--- src/rtl/risc8_fetch_queue.sv ---
// Instruction prefetch queue: streams memory words into a circular byte queue and presents a registered window, updated 1 cycle after fill/consume.
// Issue stalls while queued + in-flight words would exceed DEPTH; a redirect flushes the queue and discards stale responses.
module risc8_fetch_queue #(
   parameter int WORD_W      = 8,
   parameter int MEM_AW      = 16,
   parameter int FETCH_BYTES = 4,
   parameter int DEPTH       = 8,
   parameter logic [MEM_AW-1:0] RESET_PC = '0
) (
   input  logic                            clk,
   input  logic                            rst_n,
   output logic                            mem_rd_en,
   output logic [MEM_AW-1:0]               mem_addr,
   input  logic                            mem_rd_valid,
   input  logic [WORD_W-1:0]               mem_rd_data,
   input  logic                            redirect,
   input  logic [MEM_AW-1:0]               redirect_pc,
   input  logic                            consume,
   input  logic [$clog2(FETCH_BYTES+1)-1:0] consume_len,
   output logic [FETCH_BYTES*WORD_W-1:0]   instr,
   output logic [MEM_AW-1:0]               instr_pc,
   output logic [$clog2(DEPTH+1)-1:0]      instr_avail,
   output logic                            consume_err
);
   localparam int PW = $clog2(DEPTH);
   localparam int CW = $clog2(DEPTH+1);

   logic [WORD_W-1:0]             mem_q [DEPTH];
   logic [WORD_W-1:0]             mem_d [DEPTH];
   logic [PW-1:0]                 head_q, head_d, tail_q, tail_d;
   logic [CW-1:0]                 count_q, count_d, outst_q, outst_d, discard_q, discard_d;
   logic [MEM_AW-1:0]             fetch_pc_q, fetch_pc_d, instr_pc_q, instr_pc_d;
   logic [FETCH_BYTES*WORD_W-1:0] instr_q, instr_d;
   logic                          err_q, err_d;
   logic                          issue, legal, fill;

   always_comb begin
      mem_d      = mem_q;
      head_d     = head_q;
      tail_d     = tail_q;
      count_d    = count_q;
      outst_d    = outst_q;
      discard_d  = discard_q;
      fetch_pc_d = fetch_pc_q;
      instr_pc_d = instr_pc_q;
      instr_d    = '0;
      err_d      = 1'b0;
      fill       = 1'b0;
      issue      = rst_n && !redirect &&
                   (((CW+1)'(count_q) + (CW+1)'(outst_q)) < (CW+1)'(DEPTH));
      legal      = consume && (consume_len != '0) && (CW'(consume_len) <= count_q);

      if (redirect) begin
         // Every request still in flight is now stale, except one answered this cycle.
         head_d     = tail_q;
         count_d    = '0;
         discard_d  = outst_q - CW'(mem_rd_valid);
         outst_d    = outst_q - CW'(mem_rd_valid);
         fetch_pc_d = redirect_pc;
         instr_pc_d = redirect_pc;
      end else begin
         fill = mem_rd_valid && (discard_q == '0);
         if (mem_rd_valid && (discard_q != '0))
            discard_d = discard_q - CW'(1);
         if (fill) begin
            mem_d[tail_q] = mem_rd_data;
            tail_d        = tail_q + PW'(1);
         end
         if (legal) begin
            head_d     = head_q + PW'(consume_len);
            instr_pc_d = instr_pc_q + MEM_AW'(consume_len);
         end
         count_d = count_q + CW'(fill) - (legal ? CW'(consume_len) : CW'(0));
         outst_d = outst_q + CW'(issue) - CW'(mem_rd_valid);
         err_d   = consume && !legal;
         if (issue)
            fetch_pc_d = fetch_pc_q + MEM_AW'(1);
      end

      // Window is built from next-state so a fill shows up one cycle after its strobe.
      for (int k = 0; k < FETCH_BYTES; k++) begin
         if (CW'(k) < count_d)
            instr_d[k*WORD_W +: WORD_W] = mem_d[head_d + PW'(k)];
      end
   end

   always_ff @(posedge clk or negedge rst_n) begin
      if (!rst_n) begin
         for (int i = 0; i < DEPTH; i++) mem_q[i] <= '0;
         head_q     <= '0;
         tail_q     <= '0;
         count_q    <= '0;
         outst_q    <= '0;
         discard_q  <= '0;
         fetch_pc_q <= RESET_PC;
         instr_pc_q <= RESET_PC;
         instr_q    <= '0;
         err_q      <= 1'b0;
      end else begin
         mem_q      <= mem_d;
         head_q     <= head_d;
         tail_q     <= tail_d;
         count_q    <= count_d;
         outst_q    <= outst_d;
         discard_q  <= discard_d;
         fetch_pc_q <= fetch_pc_d;
         instr_pc_q <= instr_pc_d;
         instr_q    <= instr_d;
         err_q      <= err_d;
      end
   end

   assign mem_rd_en   = issue;
   assign mem_addr    = fetch_pc_q;
   assign instr       = instr_q;
   assign instr_pc    = instr_pc_q;
   assign instr_avail = count_q;
   assign consume_err = err_q;
endmodule
--- config.mk ---
export PLATFORM = ihp-sg13g2
export DESIGN_NAME = risc8_fetch_queue
export DESIGN_NICKNAME = d
export VERILOG_FILES = /design/src/rtl/risc8_fetch_queue.sv
export SDC_FILE = /design/constraint.sdc
export NUM_CORES = 1
export LEC_CHECK = 0
export BUFFER_PORTS_ARGS = -buffer_cell sg13g2_buf_2
export CORE_AREA = 20 20 237 219
export CTS_BUF_LIST = sg13g2_buf_8
export DETAILED_ROUTE_END_ITERATION = 6
export DIE_AREA = 0 0 257 239
export SETUP_SLACK_MARGIN = 0.1
export SLEW_MARGIN = 20
export SYNTH_ARGS = -nofsm -noshare
export SYNTH_HDL_FRONTEND = slang
export SYNTH_SLANG_ARGS = --single-unit
--- constraint.sdc ---
create_clock -name clk -period 2.8 [get_ports clk]
set_input_delay 0.42 -clock clk [delete_from_list [all_inputs] [get_ports clk]]
set_output_delay 0.42 -clock clk [all_outputs]
set_load 0.005 [all_outputs]
--- ihp-sg13g2_excerpts/config.mk ---
# From ihp-sg13g2/config.mk (excerpt)
# A value set with ?= is a default, which the design's own settings replace.
export DONT_USE_CELLS += \
sg13g2_lgcp_1 \
sg13g2_sighold \
sg13g2_slgcp_1 \
sg13g2_dfrbp_2
export MIN_ROUTING_LAYER    ?= Metal2
export MAX_ROUTING_LAYER    ?= Metal5
--- ihp-sg13g2_excerpts/tech.lef ---
# From ihp-sg13g2/lef/sg13g2_tech.lef (excerpt)
LAYER Metal1
  TYPE ROUTING ;
  DIRECTION HORIZONTAL ;
  PITCH 0.42 ;
  WIDTH 0.16 ;
END Metal1
LAYER Metal2
  TYPE ROUTING ;
  DIRECTION VERTICAL ;
  PITCH 0.48 ;
  WIDTH 0.20 ;
END Metal2
LAYER Metal3
  TYPE ROUTING ;
  DIRECTION HORIZONTAL ;
  PITCH 0.42 ;
  WIDTH 0.20 ;
END Metal3
LAYER Metal4
  TYPE ROUTING ;
  DIRECTION VERTICAL ;
  PITCH 0.48 ;
  WIDTH 0.20 ;
END Metal4
LAYER Metal5
  TYPE ROUTING ;
  DIRECTION HORIZONTAL ;
  PITCH 0.42 ;
  WIDTH 0.20 ;
END Metal5
# From ihp-sg13g2/lef/sg13g2_stdcell.lef (excerpt)
SITE CoreSite
  CLASS CORE ;
  SIZE 0.48 BY 3.78 ;
END CoreSite
--- ihp-sg13g2_excerpts/setRC.tcl ---
# From ihp-sg13g2/setRC.tcl (excerpt)
# kohm/um and pF/um, for estimates until the routed wires are extracted.
set_layer_rc -layer Metal2 -resistance 2.53519E-03 -capacitance 1.69121E-04
set_layer_rc -layer Metal3 -resistance 1.54329E-03 -capacitance 1.82832E-04
set_layer_rc -layer Metal4 -resistance 6.31424E-04 -capacitance 1.66454E-04
set_layer_rc -layer Metal5 -resistance 6.84051E-04 -capacitance 8.57431E-05
set_wire_rc -signal -resistance 2.07259E-03 -capacitance 1.73072E-04
set_wire_rc -clock -resistance 2.48603E-03 -capacitance 1.44812E-04
--- ihp-sg13g2_excerpts/cells.lib ---
/* An excerpt, not the whole library; the values are those that the flow read. It holds, for a
   selection of cell families, the type with the most total area after synthesis of the first run.
   Some cells of the worst setup path after layout of the first run are included. Some of that
   path's arcs have their delay table, with only the index points near the path's slews and loads.
   Of an arc's conditions, only those that set its delay on the path are kept. Other cells,
   attributes and tables are omitted. */
/* ihp-sg13g2/lib/sg13g2_stdcell_typ_1p20V_25C.lib */
library (sg13g2_stdcell_typ_1p20V_25C) {
  delay_model : table_lookup;
  capacitive_load_unit (1,pf);
  leakage_power_unit : "1pW";
  time_unit : "1ns";
  voltage_unit : "1V";
  input_threshold_pct_fall : 50;
  input_threshold_pct_rise : 50;
  nom_temperature : 25;
  nom_voltage : 1.2;
  output_threshold_pct_fall : 50;
  output_threshold_pct_rise : 50;
  slew_lower_threshold_pct_fall : 20;
  slew_lower_threshold_pct_rise : 20;
  slew_upper_threshold_pct_fall : 80;
  slew_upper_threshold_pct_rise : 80;
  operating_conditions (sg13g2_stdcell_typ_1p20V_25C) {
    process : 1;
    temperature : 25;
    voltage : 1.2;
  }
  lu_table_template (TIMING_DELAY_7x7ds1) {
    variable_1 : input_net_transition;
    variable_2 : total_output_net_capacitance;
  }
  cell (sg13g2_a21oi_1) {
    area : 9.072;
    pin (Y) {
      direction : "output";
      function : "!((A1*A2)+B1)";
      max_capacitance : 0.3;
      timing () {
        related_pin : "A2";
        timing_sense : negative_unate;
        timing_type : combinational;
        cell_rise (TIMING_DELAY_7x7ds1) {
          index_1 ("0.0186, 0.0966");
          index_2 ("0.001, 0.0234");
          values ( \
            "0.0549455, 0.186451", \
            "0.0831245, 0.219637" \
          );
        }
      }
    }
    pin (A1) {
      direction : "input";
      capacitance : 0.00301392;
    }
    pin (A2) {
      direction : "input";
      capacitance : 0.00304949;
    }
    pin (B1) {
      direction : "input";
      capacitance : 0.00287829;
    }
  }
  cell (sg13g2_buf_1) {
    area : 7.2576;
    pin (X) {
      direction : "output";
      function : "A";
      max_capacitance : 0.3;
      timing () {
        related_pin : "A";
        timing_sense : positive_unate;
        timing_type : combinational;
        cell_rise (TIMING_DELAY_7x7ds1) {
          index_1 ("0.0186, 0.0966, 0.174, 0.3294, 0.6408");
          index_2 ("0.001, 0.0234, 0.039, 0.0648, 0.108");
          values ( \
            "0.0497009, 0.115315, 0.158891, 0.230819, 0.350969", \
            "0.0829743, 0.149228, 0.192875, 0.26469, 0.385024", \
            "0.103788, 0.170779, 0.214343, 0.286279, 0.406452", \
            "0.132908, 0.202704, 0.246186, 0.317797, 0.437829", \
            "0.172056, 0.249008, 0.292117, 0.363637, 0.483223" \
          );
        }
      }
    }
    pin (A) {
      direction : "input";
      capacitance : 0.00226339;
    }
  }
  cell (sg13g2_dfrbpq_1) {
    area : 48.9888;
    cell_leakage_power : 510.516;
    pin (Q) {
      direction : "output";
      function : "IQ";
      max_capacitance : 0.3;
      timing () {
        related_pin : "CLK";
        timing_sense : non_unate;
        timing_type : rising_edge;
        cell_rise (TIMING_DELAY_7x7ds1) {
          index_1 ("0.0186, 0.0966");
          index_2 ("0.001, 0.0234, 0.039");
          values ( \
            "0.156312, 0.221556, 0.264872", \
            "0.193883, 0.259702, 0.303134" \
          );
        }
      }
    }
    pin (CLK) {
      direction : "input";
      capacitance : 0.00276968;
    }
    pin (D) {
      direction : "input";
      capacitance : 0.00141962;
    }
    pin (RESET_B) {
      direction : "input";
      capacitance : 0.00508666;
    }
    ff (IQ,IQN) {
      clear : "RESET_B'";
      clocked_on : "CLK";
      next_state : "D";
    }
  }
  cell (sg13g2_mux2_1) {
    area : 18.144;
    cell_leakage_power : 246.339;
    pin (X) {
      direction : "output";
      function : "(!S*A0)+(S*A1)";
      max_capacitance : 0.3;
      timing () {
        related_pin : "A1";
        timing_sense : positive_unate;
        timing_type : combinational;
        cell_fall (TIMING_DELAY_7x7ds1) {
          index_1 ("0.0186, 0.0966, 0.174");
          index_2 ("0.001, 0.0234");
          values ( \
            "0.0969935, 0.171768", \
            "0.128675, 0.204437", \
            "0.152699, 0.230586" \
          );
        }
      }
    }
    pin (A0) {
      direction : "input";
      capacitance : 0.00278055;
    }
    pin (A1) {
      direction : "input";
      capacitance : 0.00288461;
    }
    pin (S) {
      direction : "input";
      capacitance : 0.00505031;
    }
  }
  cell (sg13g2_nand2_1) {
    area : 7.2576;
    cell_leakage_power : 81.2456;
    pin (Y) {
      direction : "output";
      function : "!(A*B)";
      max_capacitance : 0.3;
    }
    pin (A) {
      direction : "input";
      capacitance : 0.00288593;
    }
    pin (B) {
      direction : "input";
      capacitance : 0.00297812;
    }
  }
  cell (sg13g2_nand2b_1) {
    area : 9.072;
    pin (Y) {
      direction : "output";
      function : "!(!A_N*B)";
      max_capacitance : 0.3;
      timing () {
        related_pin : "B";
        timing_sense : negative_unate;
        timing_type : combinational;
        cell_fall (TIMING_DELAY_7x7ds1) {
          index_1 ("0.0966, 0.174");
          index_2 ("0.001, 0.0234, 0.039");
          values ( \
            "0.0611691, 0.167966, 0.232847", \
            "0.0754259, 0.198831, 0.266945" \
          );
        }
      }
    }
    pin (A_N) {
      direction : "input";
      capacitance : 0.00224218;
    }
    pin (B) {
      direction : "input";
      capacitance : 0.00302537;
    }
  }
  cell (sg13g2_nor3_2) {
    area : 16.3296;
    pin (Y) {
      direction : "output";
      function : "!(A+B+C)";
      max_capacitance : 0.6;
      timing () {
        related_pin : "A";
        timing_sense : negative_unate;
        timing_type : combinational;
        cell_rise (TIMING_DELAY_7x7ds1) {
          index_1 ("0.0186, 0.0966, 0.174");
          index_2 ("0.001, 0.0468, 0.078");
          values ( \
            "0.0698204, 0.274513, 0.411829", \
            "0.0948904, 0.301871, 0.439684", \
            "0.109775, 0.323608, 0.461461" \
          );
        }
      }
    }
    pin (A) {
      direction : "input";
      capacitance : 0.00575969;
    }
    pin (B) {
      direction : "input";
      capacitance : 0.0057518;
    }
    pin (C) {
      direction : "input";
      capacitance : 0.00557185;
    }
  }
  cell (sg13g2_o21ai_1) {
    area : 9.072;
    cell_leakage_power : 126.64;
    pin (Y) {
      direction : "output";
      function : "!((A1+A2)*B1)";
      max_capacitance : 0.3;
      timing () {
        related_pin : "B1";
        timing_sense : negative_unate;
        timing_type : combinational;
        when : "(!A1 * A2)";
        cell_fall (TIMING_DELAY_7x7ds1) {
          index_1 ("0.0186, 0.0966, 0.174, 0.3294");
          index_2 ("0.001, 0.0234");
          values ( \
            "0.0305325, 0.125421", \
            "0.0513187, 0.164905", \
            "0.0623565, 0.198658", \
            "0.0764785, 0.250706" \
          );
        }
      }
    }
    pin (A1) {
      direction : "input";
      capacitance : 0.00337155;
    }
    pin (A2) {
      direction : "input";
      capacitance : 0.0033406;
    }
    pin (B1) {
      direction : "input";
      capacitance : 0.00320963;
    }
  }
}
; ---- Cells and area after synthesis of the first run, for the excerpt's cell types
[synth_cell_usage]
columns = cell_type, count, total_area_um2
row1 = dfrbpq_1, 147, 7201.4
row2 = mux2_1, 120, 2177.3
row3 = o21ai_1, 157, 1424.3
row4 = nand2_1, 93, 675.0
row5 = buf_1, 56, 406.4
row6 = nand2b_1, 30, 272.2
row7 = a21oi_1, 28, 254.0
row8 = nor3_2, 2, 32.7
row9 = types not in the excerpt (26), 426, 4330.4
row10 = all cells, 1059, 16773.6

; ---- Slew, load and delay along the final worst setup path of the first run
; Extracted parasitics: loads include the wires, and delays are computed at the effective capacitance, not at the whole load.
[layout_path_start]
kind = register to register
launch_clock_arrival_ns = 0.3006
[layout_path_arcs]
columns = cell_type, arc, edge_in_out, wire_delay_in_ns, in_slew_ns, fanout, load_cap_pF, arc_delay_ns
row1 = dfrbpq_1, CLK -> Q, rise -> rise, 0.0000, 0.0267, 5, 0.0265, 0.2339
row2 = buf_1, A -> X, rise -> rise, 0.0004, 0.1133, 8, 0.0364, 0.1898
row3 = nand2b_1, B -> Y, rise -> fall, 0.0003, 0.1538, 1, 0.0040, 0.0877
row4 = a21oi_1, A2 -> Y, fall -> rise, 0.0000, 0.0513, 4, 0.0166, 0.1594
row5 = a22oi_1, A1 -> Y, rise -> fall, 0.0001, 0.1597, 1, 0.0077, 0.1284
row6 = nor3_2, A -> Y, fall -> rise, 0.0001, 0.0899, 8, 0.0414, 0.2746
row7 = buf_1, A -> X, rise -> rise, 0.0007, 0.2847, 8, 0.0487, 0.2634
row8 = buf_1, A -> X, rise -> rise, 0.0012, 0.2038, 3, 0.0093, 0.1345
row9 = buf_1, A -> X, rise -> rise, 0.0001, 0.0516, 7, 0.0307, 0.1498
row10 = nand2b_1, B -> Y, rise -> fall, 0.0005, 0.1309, 1, 0.0045, 0.0852
row11 = o21ai_1, B1 -> Y, fall -> rise, 0.0000, 0.0507, 1, 0.0132, 0.0827
row12 = o21ai_1, B1 -> Y, rise -> fall, 0.0003, 0.1624, 2, 0.0152, 0.1446
row13 = mux2_1, A1 -> X, fall -> fall, 0.0003, 0.1213, 1, 0.0058, 0.1529
row14 = o21ai_1, A2 -> Y, fall -> rise, 0.0001, 0.0444, 1, 0.0056, 0.1009
[layout_path_end]
arrival_time_ns = 2.4927
required_time_ns = 2.9590
setup_slack_ns = 0.4663

==> metrics, run 1 <==
Ports 102; Cells after Synth about 1100; DR WL/cell between 30 and 40 um; Internal 5926 uW; Metal2 wire length 17760 um; CTS tree built; synth unique cells 34; vias in the first global route 8401; critical path launch point type flop; Switch Pwr roughly 2300 uW; port buffer count 101; Die Area 61420 um^2; Register Area between 7000 and 8000 um^2; CP Max Fanout 8; initial antenna violation count 0; Remaining DRCs 0; CTS Hold Bufs 0; relative slew slack 0.8122; Sw Share 0.2752; max-fanout violation count 1; Worst EP required 2960 ps; Total GRT Usage 0.08177; core area between 40000 and 50000 um^2; CTS Root Cell buf_8; Die H 239 um; Final Hold Fails 0; Setup crit end kind flop; Row Count between 50 and 60; Fillers 2512; antenna fix cells 0; # clock sinks roughly 150; Final Skew 6.954 ps; Clock Path Buffers 3; Metal3 wire len 19140 um; setup TNS 0 ps; RSZ-0062 raised after global routing false; Main synth FF type dfrbpq_1; clock latency on the worst-skew pair 310 ps; clock power share 0.243; 1st-iter DRT viols 499; status complete, but fails checks; global route overflow 0; sequential share of power 0.444; First-pass DRT Iterations 5; failing checks max-fanout violations; pwr dens 429.9 nW/um^2; Seq/Total Area, Yosys 0.4293; CTS H-tree depth 5; post-route cell area between 15000 and 20000 um^2; Multi-input gate area 8415 um^2; Final nets 1275; post_cts resized 0; largest net degree at the start of global routing 17; Pleak around 1.5 uW; VDD IR max approximately 0.0062 V; critical path arrival 2490 ps; crit share post-route 0.8335; share of cells above drive strength 1 0.1435; fmax 428.5 MHz; Ys Warns 1; Max Cap Violations 0; synth-to-layout area growth 13.40%; Syn Nets 1091; postcts setup bufs 0; Worst Hold Class flop to flop; Synth Register Bits around 150; synthesized area per cell 15.84 um^2; GPL Wtd Cong 0.4824; # Taps 0; worst slew pin tran between 400 and 500 ps; Final Max Slew Viols 0; minimum clock period ~2300 ps; vias per inst 6.579; Initial Utilization 0.4019; Placed Area between 15000 and 20000 um^2; Total Wirelength 38010 um; critical setup path kind flop to flop; clk slew on worst S/H paths roughly 30 ps; Setup-failing EPs final 0; dpl hpwl roughly 30000 um; CTS Buf Count 49; first-pass GRT wire length 58230 um; Comb pwr share 0.313; synthesized area between 15000 and 20000 um^2; antenna viol nets, final 0; die width 257 um; DR vias 8250; DR WL Metal4 1067 um
==> state kept, by name (all words and copies together) (netlist names) <==
name and cells:
consume_err 1, discard_q 4, head_q 3, instr 32, instr_avail 4, instr_pc 16, mem_addr 16, mem_q 64
outst_q 4, tail_q 3
==> metrics by stage <==
stage	std cells	setup slack, ps	util	hold slack [ps]	total power, uW
6_report	1254	466.3	0.4558	283.6	8178
3_3_place_gp	1192	332.3	0.4264	273.1	6137
2_1_floorplan	1059	733.7	-	263.4	5473
5_1_grt	1254	197.9	0.4558	265.9	8581
3_5_place_dp	1192	246.1	0.4264	277.6	6178
4_1_cts	1254	482.5	0.4558	268.5	8180
==> power by group through the flow <==
stage,clock network (uW),registers (uW),logic [uW]
2_1_floorplan,0,3550,1930
3_3_place_gp,0,3640,2500
3_5_place_dp,0,3650,2530
4_1_cts,2010,3630,2540
5_1_grt,2110,3660,2800
6_report,1990,3630,2560
==> cell families after synthesis <==
group | after synthesis | share of synthesized area
muxes | 120 | 0.1298
and+or+nand+nor | 341 | 0.1724
DFF | 147 | 0.4293
buffers and inverters | 144 | 0.06901
xor gates and xnor gates | 43 | 0.03721
AOI/OAI and AO/OA | 264 | 0.1622
==> cells in the final DEF, fill, tap and decap left out, types with 28 or more instances in the layout <==
cell type / n
dfrbpq_1: 147
buf_8: 51
inv_1: 59
nand2_1: 93
a221oi_1: 30
nand2b_1: 30
nor3_1: 40
a21oi_1: 28
buf_1: 117
o21ai_1: 157
mux2_1: 120
nor2_1: 85
buf_2: 109
==> layout make-up <==
cell class	instances	share of cell area
multi-input cells	768	0.4424
clock inverters	13	0.003720
clock buffers	49	0.06076
flip-flops and latches	147	0.3786
repair buffers	231	0.1014
inverters	46	0.01316
==> path summary, 6_finish.rpt <==
| path | startpoint | endpoint | slack [ps] | depth (start not counted) |
|---|---|---|---|---|
| setup / recovery | instr_avail[0] | instr[29] | 470 | 13 |
| min in group asynchronous | rst_n | mem_addr[6] | 380 | 1 |
| max in group asynchronous | rst_n | instr[30] | 1170 | 6 |
| hold reg to reg | mem_q[47] | mem_q[47] | 280 | 2 |
| setup reg to reg | instr_avail[0] | instr[29] | 470 | 13 |
| hold / removal | mem_q[47] | mem_q[47] | 280 | 2 |
==> layer usage <==
metal,part of all wire,track usage,up-vias
Metal1,-,-,4161
Metal2,0.47,0.1836,3905
Metal5,0.0011,0,-
Metal3,0.50,0.1465,179
Metal4,0.028,0,5
==> cells in the mapped netlist (all sizes together), types with 3 or more instances <==
library cell,number,area share
nor3,42,0.024
buf,98,0.054
dfrbpq,147,0.43
nor2b,11,0.0062
a21oi,35,0.021
nand2,95,0.042
a221oi,30,0.026
nor2,87,0.038
and4,3,0.0026
xnor2,22,0.019
nand3,25,0.014
a22oi,15,0.0097
nor4,3,0.0019
nand4,7,0.0045
and2,19,0.010
or3,6,0.0045
nand3b,7,0.0053
and3,4,0.0030
o21ai,157,0.085
xor2,21,0.018
a21o,27,0.020
inv,46,0.015
mux2,120,0.13
nand2b,30,0.016
==> worst max-delay path: stages (launching register included) <==
cell and delay (ps):
dfrbpq_1 230, buf_1 190, nand2b_1 90, a21oi_1 160, a22oi_1 130, nor3_2 270, buf_1 260, buf_1 130
buf_1 150, nand2b_1 90, o21ai_1 80, o21ai_1 140, mux2_1 150, o21ai_1 100
(Power assumes the default switching activity.)
==> run 2, diff against run 1 <==
ABC_AREA = 1   (was not set)
CORE_AREA = 20 20 227 209   (was 20 20 237 219)
DIE_AREA = 0 0 247 229   (was 0 0 257 239)
clock period = 2.1 ns   (was 2.8 ns; I/O delays follow)
==> run 2 against run 1 <==
The flow still finishes with violations (max-fanout violations). Design area shrank 2.9%. Register-to-register slack lost 290 ps. Clock-buffer cell count is the same. Die area shrank 7.9%. Worst hold slack lost 77 ps. Sequential power grew 40%. Critical path depth grew 2. Largest cell class is now flip-flops and latches. Clock skew is essentially flat. Utilization grew 2.7 points. Critical path type unchanged.
==> metrics, run 2 <==
status complete, but fails checks; failing checks max-fanout violations; Clock Path Buffers 3 (unchanged); Row Count 49 (-3.9%); Max Cap Violations 0 (unchanged); port buffer count 101 (unchanged); hold_ws 206.2 ps (-77.33 ps); HP Start redirect_pc[7]; VDD IR max 0.01164 V (+88%); Worst EP required 2270 ps (-690 ps); Die Area 56560 um^2 (-7.9%); Initial Utilization 0.3978 (-0.004170); Synth Register Bits 147 (unchanged); Biggest register mem_q; fmax 519.4 MHz (+21%); relative slew slack 0.8946 (+0.08241); Final nets 1387 (+8.8%); die width 247 um (-3.9%); synthesized area 15210 um^2 (-9.3%); Remaining DRCs 0 (unchanged); most frequent cells in the layout 164 x nand2_1, 143 x dfrbpq_1, 136 x buf_1; core area 38230 um^2 (-8.4%); sink of the worst hold path instr_pc[7]; most frequent cells after synthesis 165 x nand2_1, 147 x dfrbpq_1, 119 x o21ai_1, 112 x inv_1, 110 x nor2_1; # Taps 0 (unchanged); RSZ-0062 raised after global routing true; clock latency on the worst-skew pair 300 ps (about the same); R2R Path Start discard_q[0]; Switch Pwr 3620 uW (+61%); crit share post-route 0.9168 (+0.08335); Crit Reg-Reg Endpoint instr[10]; vias in the first global route 7833 (-6.8%); commonest non-fill, non-tap cell in the layout nand2_1; final worst slack 174.7 ps (-291.6 ps); placed cells 1266 (+6.2%); critical path arrival 2100 ps (-390 ps); critical path launch point type flop; # clock sinks 147 (unchanged); ranking of synthesized cells by area dfrbpq_1 47%, nand2_1 7.9%, o21ai_1 7.1%; Final Skew 6.978 ps (+0.02359 ps); synthesized area per cell 14.05 um^2 (-11%); Sw Share 0.3043 (+0.02913); top-count cell post-synth nand2_1; CTS Root Cell buf_8; synth unique cells 32 (-5.9%); Seq/Total Area, Yosys 0.4736 (+0.04427); Worst Hold Class input port to flop; 1st-iter DRT viols 430 (-14%); minimum clock period 1925 ps (-408.4 ps); Setup crit end kind flop; CP Max Fanout 8 (unchanged); area leader, netlist dfrbpq_1; Setup-failing EPs final 0 (unchanged); Placed Area 16740 um^2 (-5.9%); Pleak 1.336 uW (-12%); Cell Count, Final, Fillers Out 1366 (+8.9%); Final Max Slew Viols 0 (unchanged); initial antenna violation count 0 (unchanged); share of cells above drive strength 1 0.1911 (+0.04753); Ys Warns 1 (unchanged); Total Wirelength 35120 um (-7.6%); sequential share of power 0.429 (-0.015); dpl hpwl 26940 um (-11%); first-pass GRT wire length 52550 um (-9.7%); vias per inst 5.955 (-9.5%); pre-CTS setup slack 1.508 ps (-244.5 ps); worst slew pin tran 264.2 ps (-206.6 ps); Reg2Reg Depth 15 (+2); largest net degree at the start of global routing 17 (unchanged); global route overflow 0 (unchanged); critical setup path kind flop to flop; Syn Nets 1114 (+2.1%); clk slew on worst S/H paths 30 ps (about the same); GPL Wtd Cong 0.5388 (+12%); hold depth 3 (+1); DR vias 8134 (-1.4%); pwr dens 643.8 nW/um^2 (+50%); CTS H-tree depth 5 (unchanged); Yosys top cell area share 0.4736 (+0.04427); Die H 229 um (-4.2%); Final Hold Fails 0 (unchanged); Comb pwr share 0.349 (+0.036); Cells after Synth 1082 (+2.2%); max-fanout violation count 1 (unchanged); CTS Buf Count 49 (unchanged); fin util 0.4832 (+0.02744); Main synth FF type dfrbpq_1; Ports 102 (unchanged); CTS tree built; post-route cell area 18470 um^2 (-2.9%); antenna fix cells 0 (unchanged); max reg flops 64 (unchanged); r2r setup slk 170 ps (-290 ps); Fillers 2300 (-8.4%); DR WL/cell 25.71 um (-15%); Total GRT Usage 0.07976 (-0.002008); First-pass DRT Iterations 5 (unchanged); clock power share 0.221 (-0.022); synth-to-layout area growth 21.49%; antenna viol nets, final 0 (unchanged); Internal 8273 uW (+40%)
==> run 2: changes by cell type in the layout (fill, tap and decap cells not counted), sizes merged, moves of 15 or more <==
cell	before	now
mux2	120	0
nand2	95	181
inv	59	129
a21oi	35	97
buf	280	329
nand2b	30	72
o21ai	157	119
nor2	87	122
nor3	42	7
nand3	25	59
a221oi	30	0
a21o	27	2
and2	19	1
xor2	21	6
==> run 2: routing by layer <==
metal,wire length (um),global-route usage,share of wire,vias to the layer above
Metal1,-,-,-,4179
Metal2,17750,0.1958,0.51,3740
Metal3,16200,0.1306,0.46,215
Metal4,1179,0.0002353,0.034,0
Metal5,0,0,0,-
==> run 2: critical path: stages, from the launching register on <==
cell	delay (ps)
dfrbpq_2	190
nor2_2	80
nand3_1	120
nor2_2	90
nand2_2	100
nor2_2	100
nand2_2	90
nor2_2	130
inv_4	90
buf_8	90
o21ai_1	120
inv_1	80
o21ai_1	190
nand2b_1	120
nand3_1	110
a21oi_1	110
==> run 2: layout make-up <==
| cell class | count | area (um^2) | share of cell area |
|---|---|---|---|
| Timing Repair Buffer | 280 | 2515 | 0.1361 |
| Sequential cell | 147 | 7209 | 0.3902 |
| Inverter | 116 | 658.6 | 0.03565 |
| Clock buffer | 49 | 1156 | 0.06256 |
| Clock inverter | 13 | 70.76 | 0.003830 |
| Multi-Input combinational cell | 761 | 6866 | 0.3716 |
==> run 2: kinds of logic after synthesis <==
logic type             share of synthesized area
AND/OR/NAND/NOR                           0.2660
AO/OA/AOI/OAI                             0.1477
flip-flops                                0.4736
XOR/XNOR                                 0.03055
buffers and inverters                    0.08221
==> run 2: worst max-delay path by stage <==
stage / start / endpoint
floorplan: consume_len[1] / instr[24]
CTS: instr_avail[2] / instr[22]
global route: discard_q[0] / instr[10]
global placement: mem_rd_valid / instr[18]
detailed placement: consume_len[2] / instr[22]
finish: discard_q[0] / instr[10]
==> run 2: power by group through the flow <==
stage,registers [uW],clock network [uW],logic [uW]
3_5_place_dp,5120,0,3920
4_1_cts,5090,2650,3950
2_1_floorplan,5020,0,2610
3_3_place_gp,5120,0,3870
6_report,5100,2630,4160
5_1_grt,5160,2790,4610
==> run 2: per-stage QoR <==
stage	total power, uW	TNS, ps
after floorplan	7625	0
after global placement	8992	0
after detailed placement	9031	0
after CTS	11690	0
after global routing	12550	-4.844
final	11890	0
==> run 2: repair_timing <==
| item | 4_1_cts | 5_1_grt |
|---|---|---|
| endpoints found under the setup margin | 7 | 36 |
| pin swaps | 1 | 32 |
| hold buffers | 0 | 0 |
| gates resized for setup | 0 | 53 |
| setup buffers | 1 | 37 |
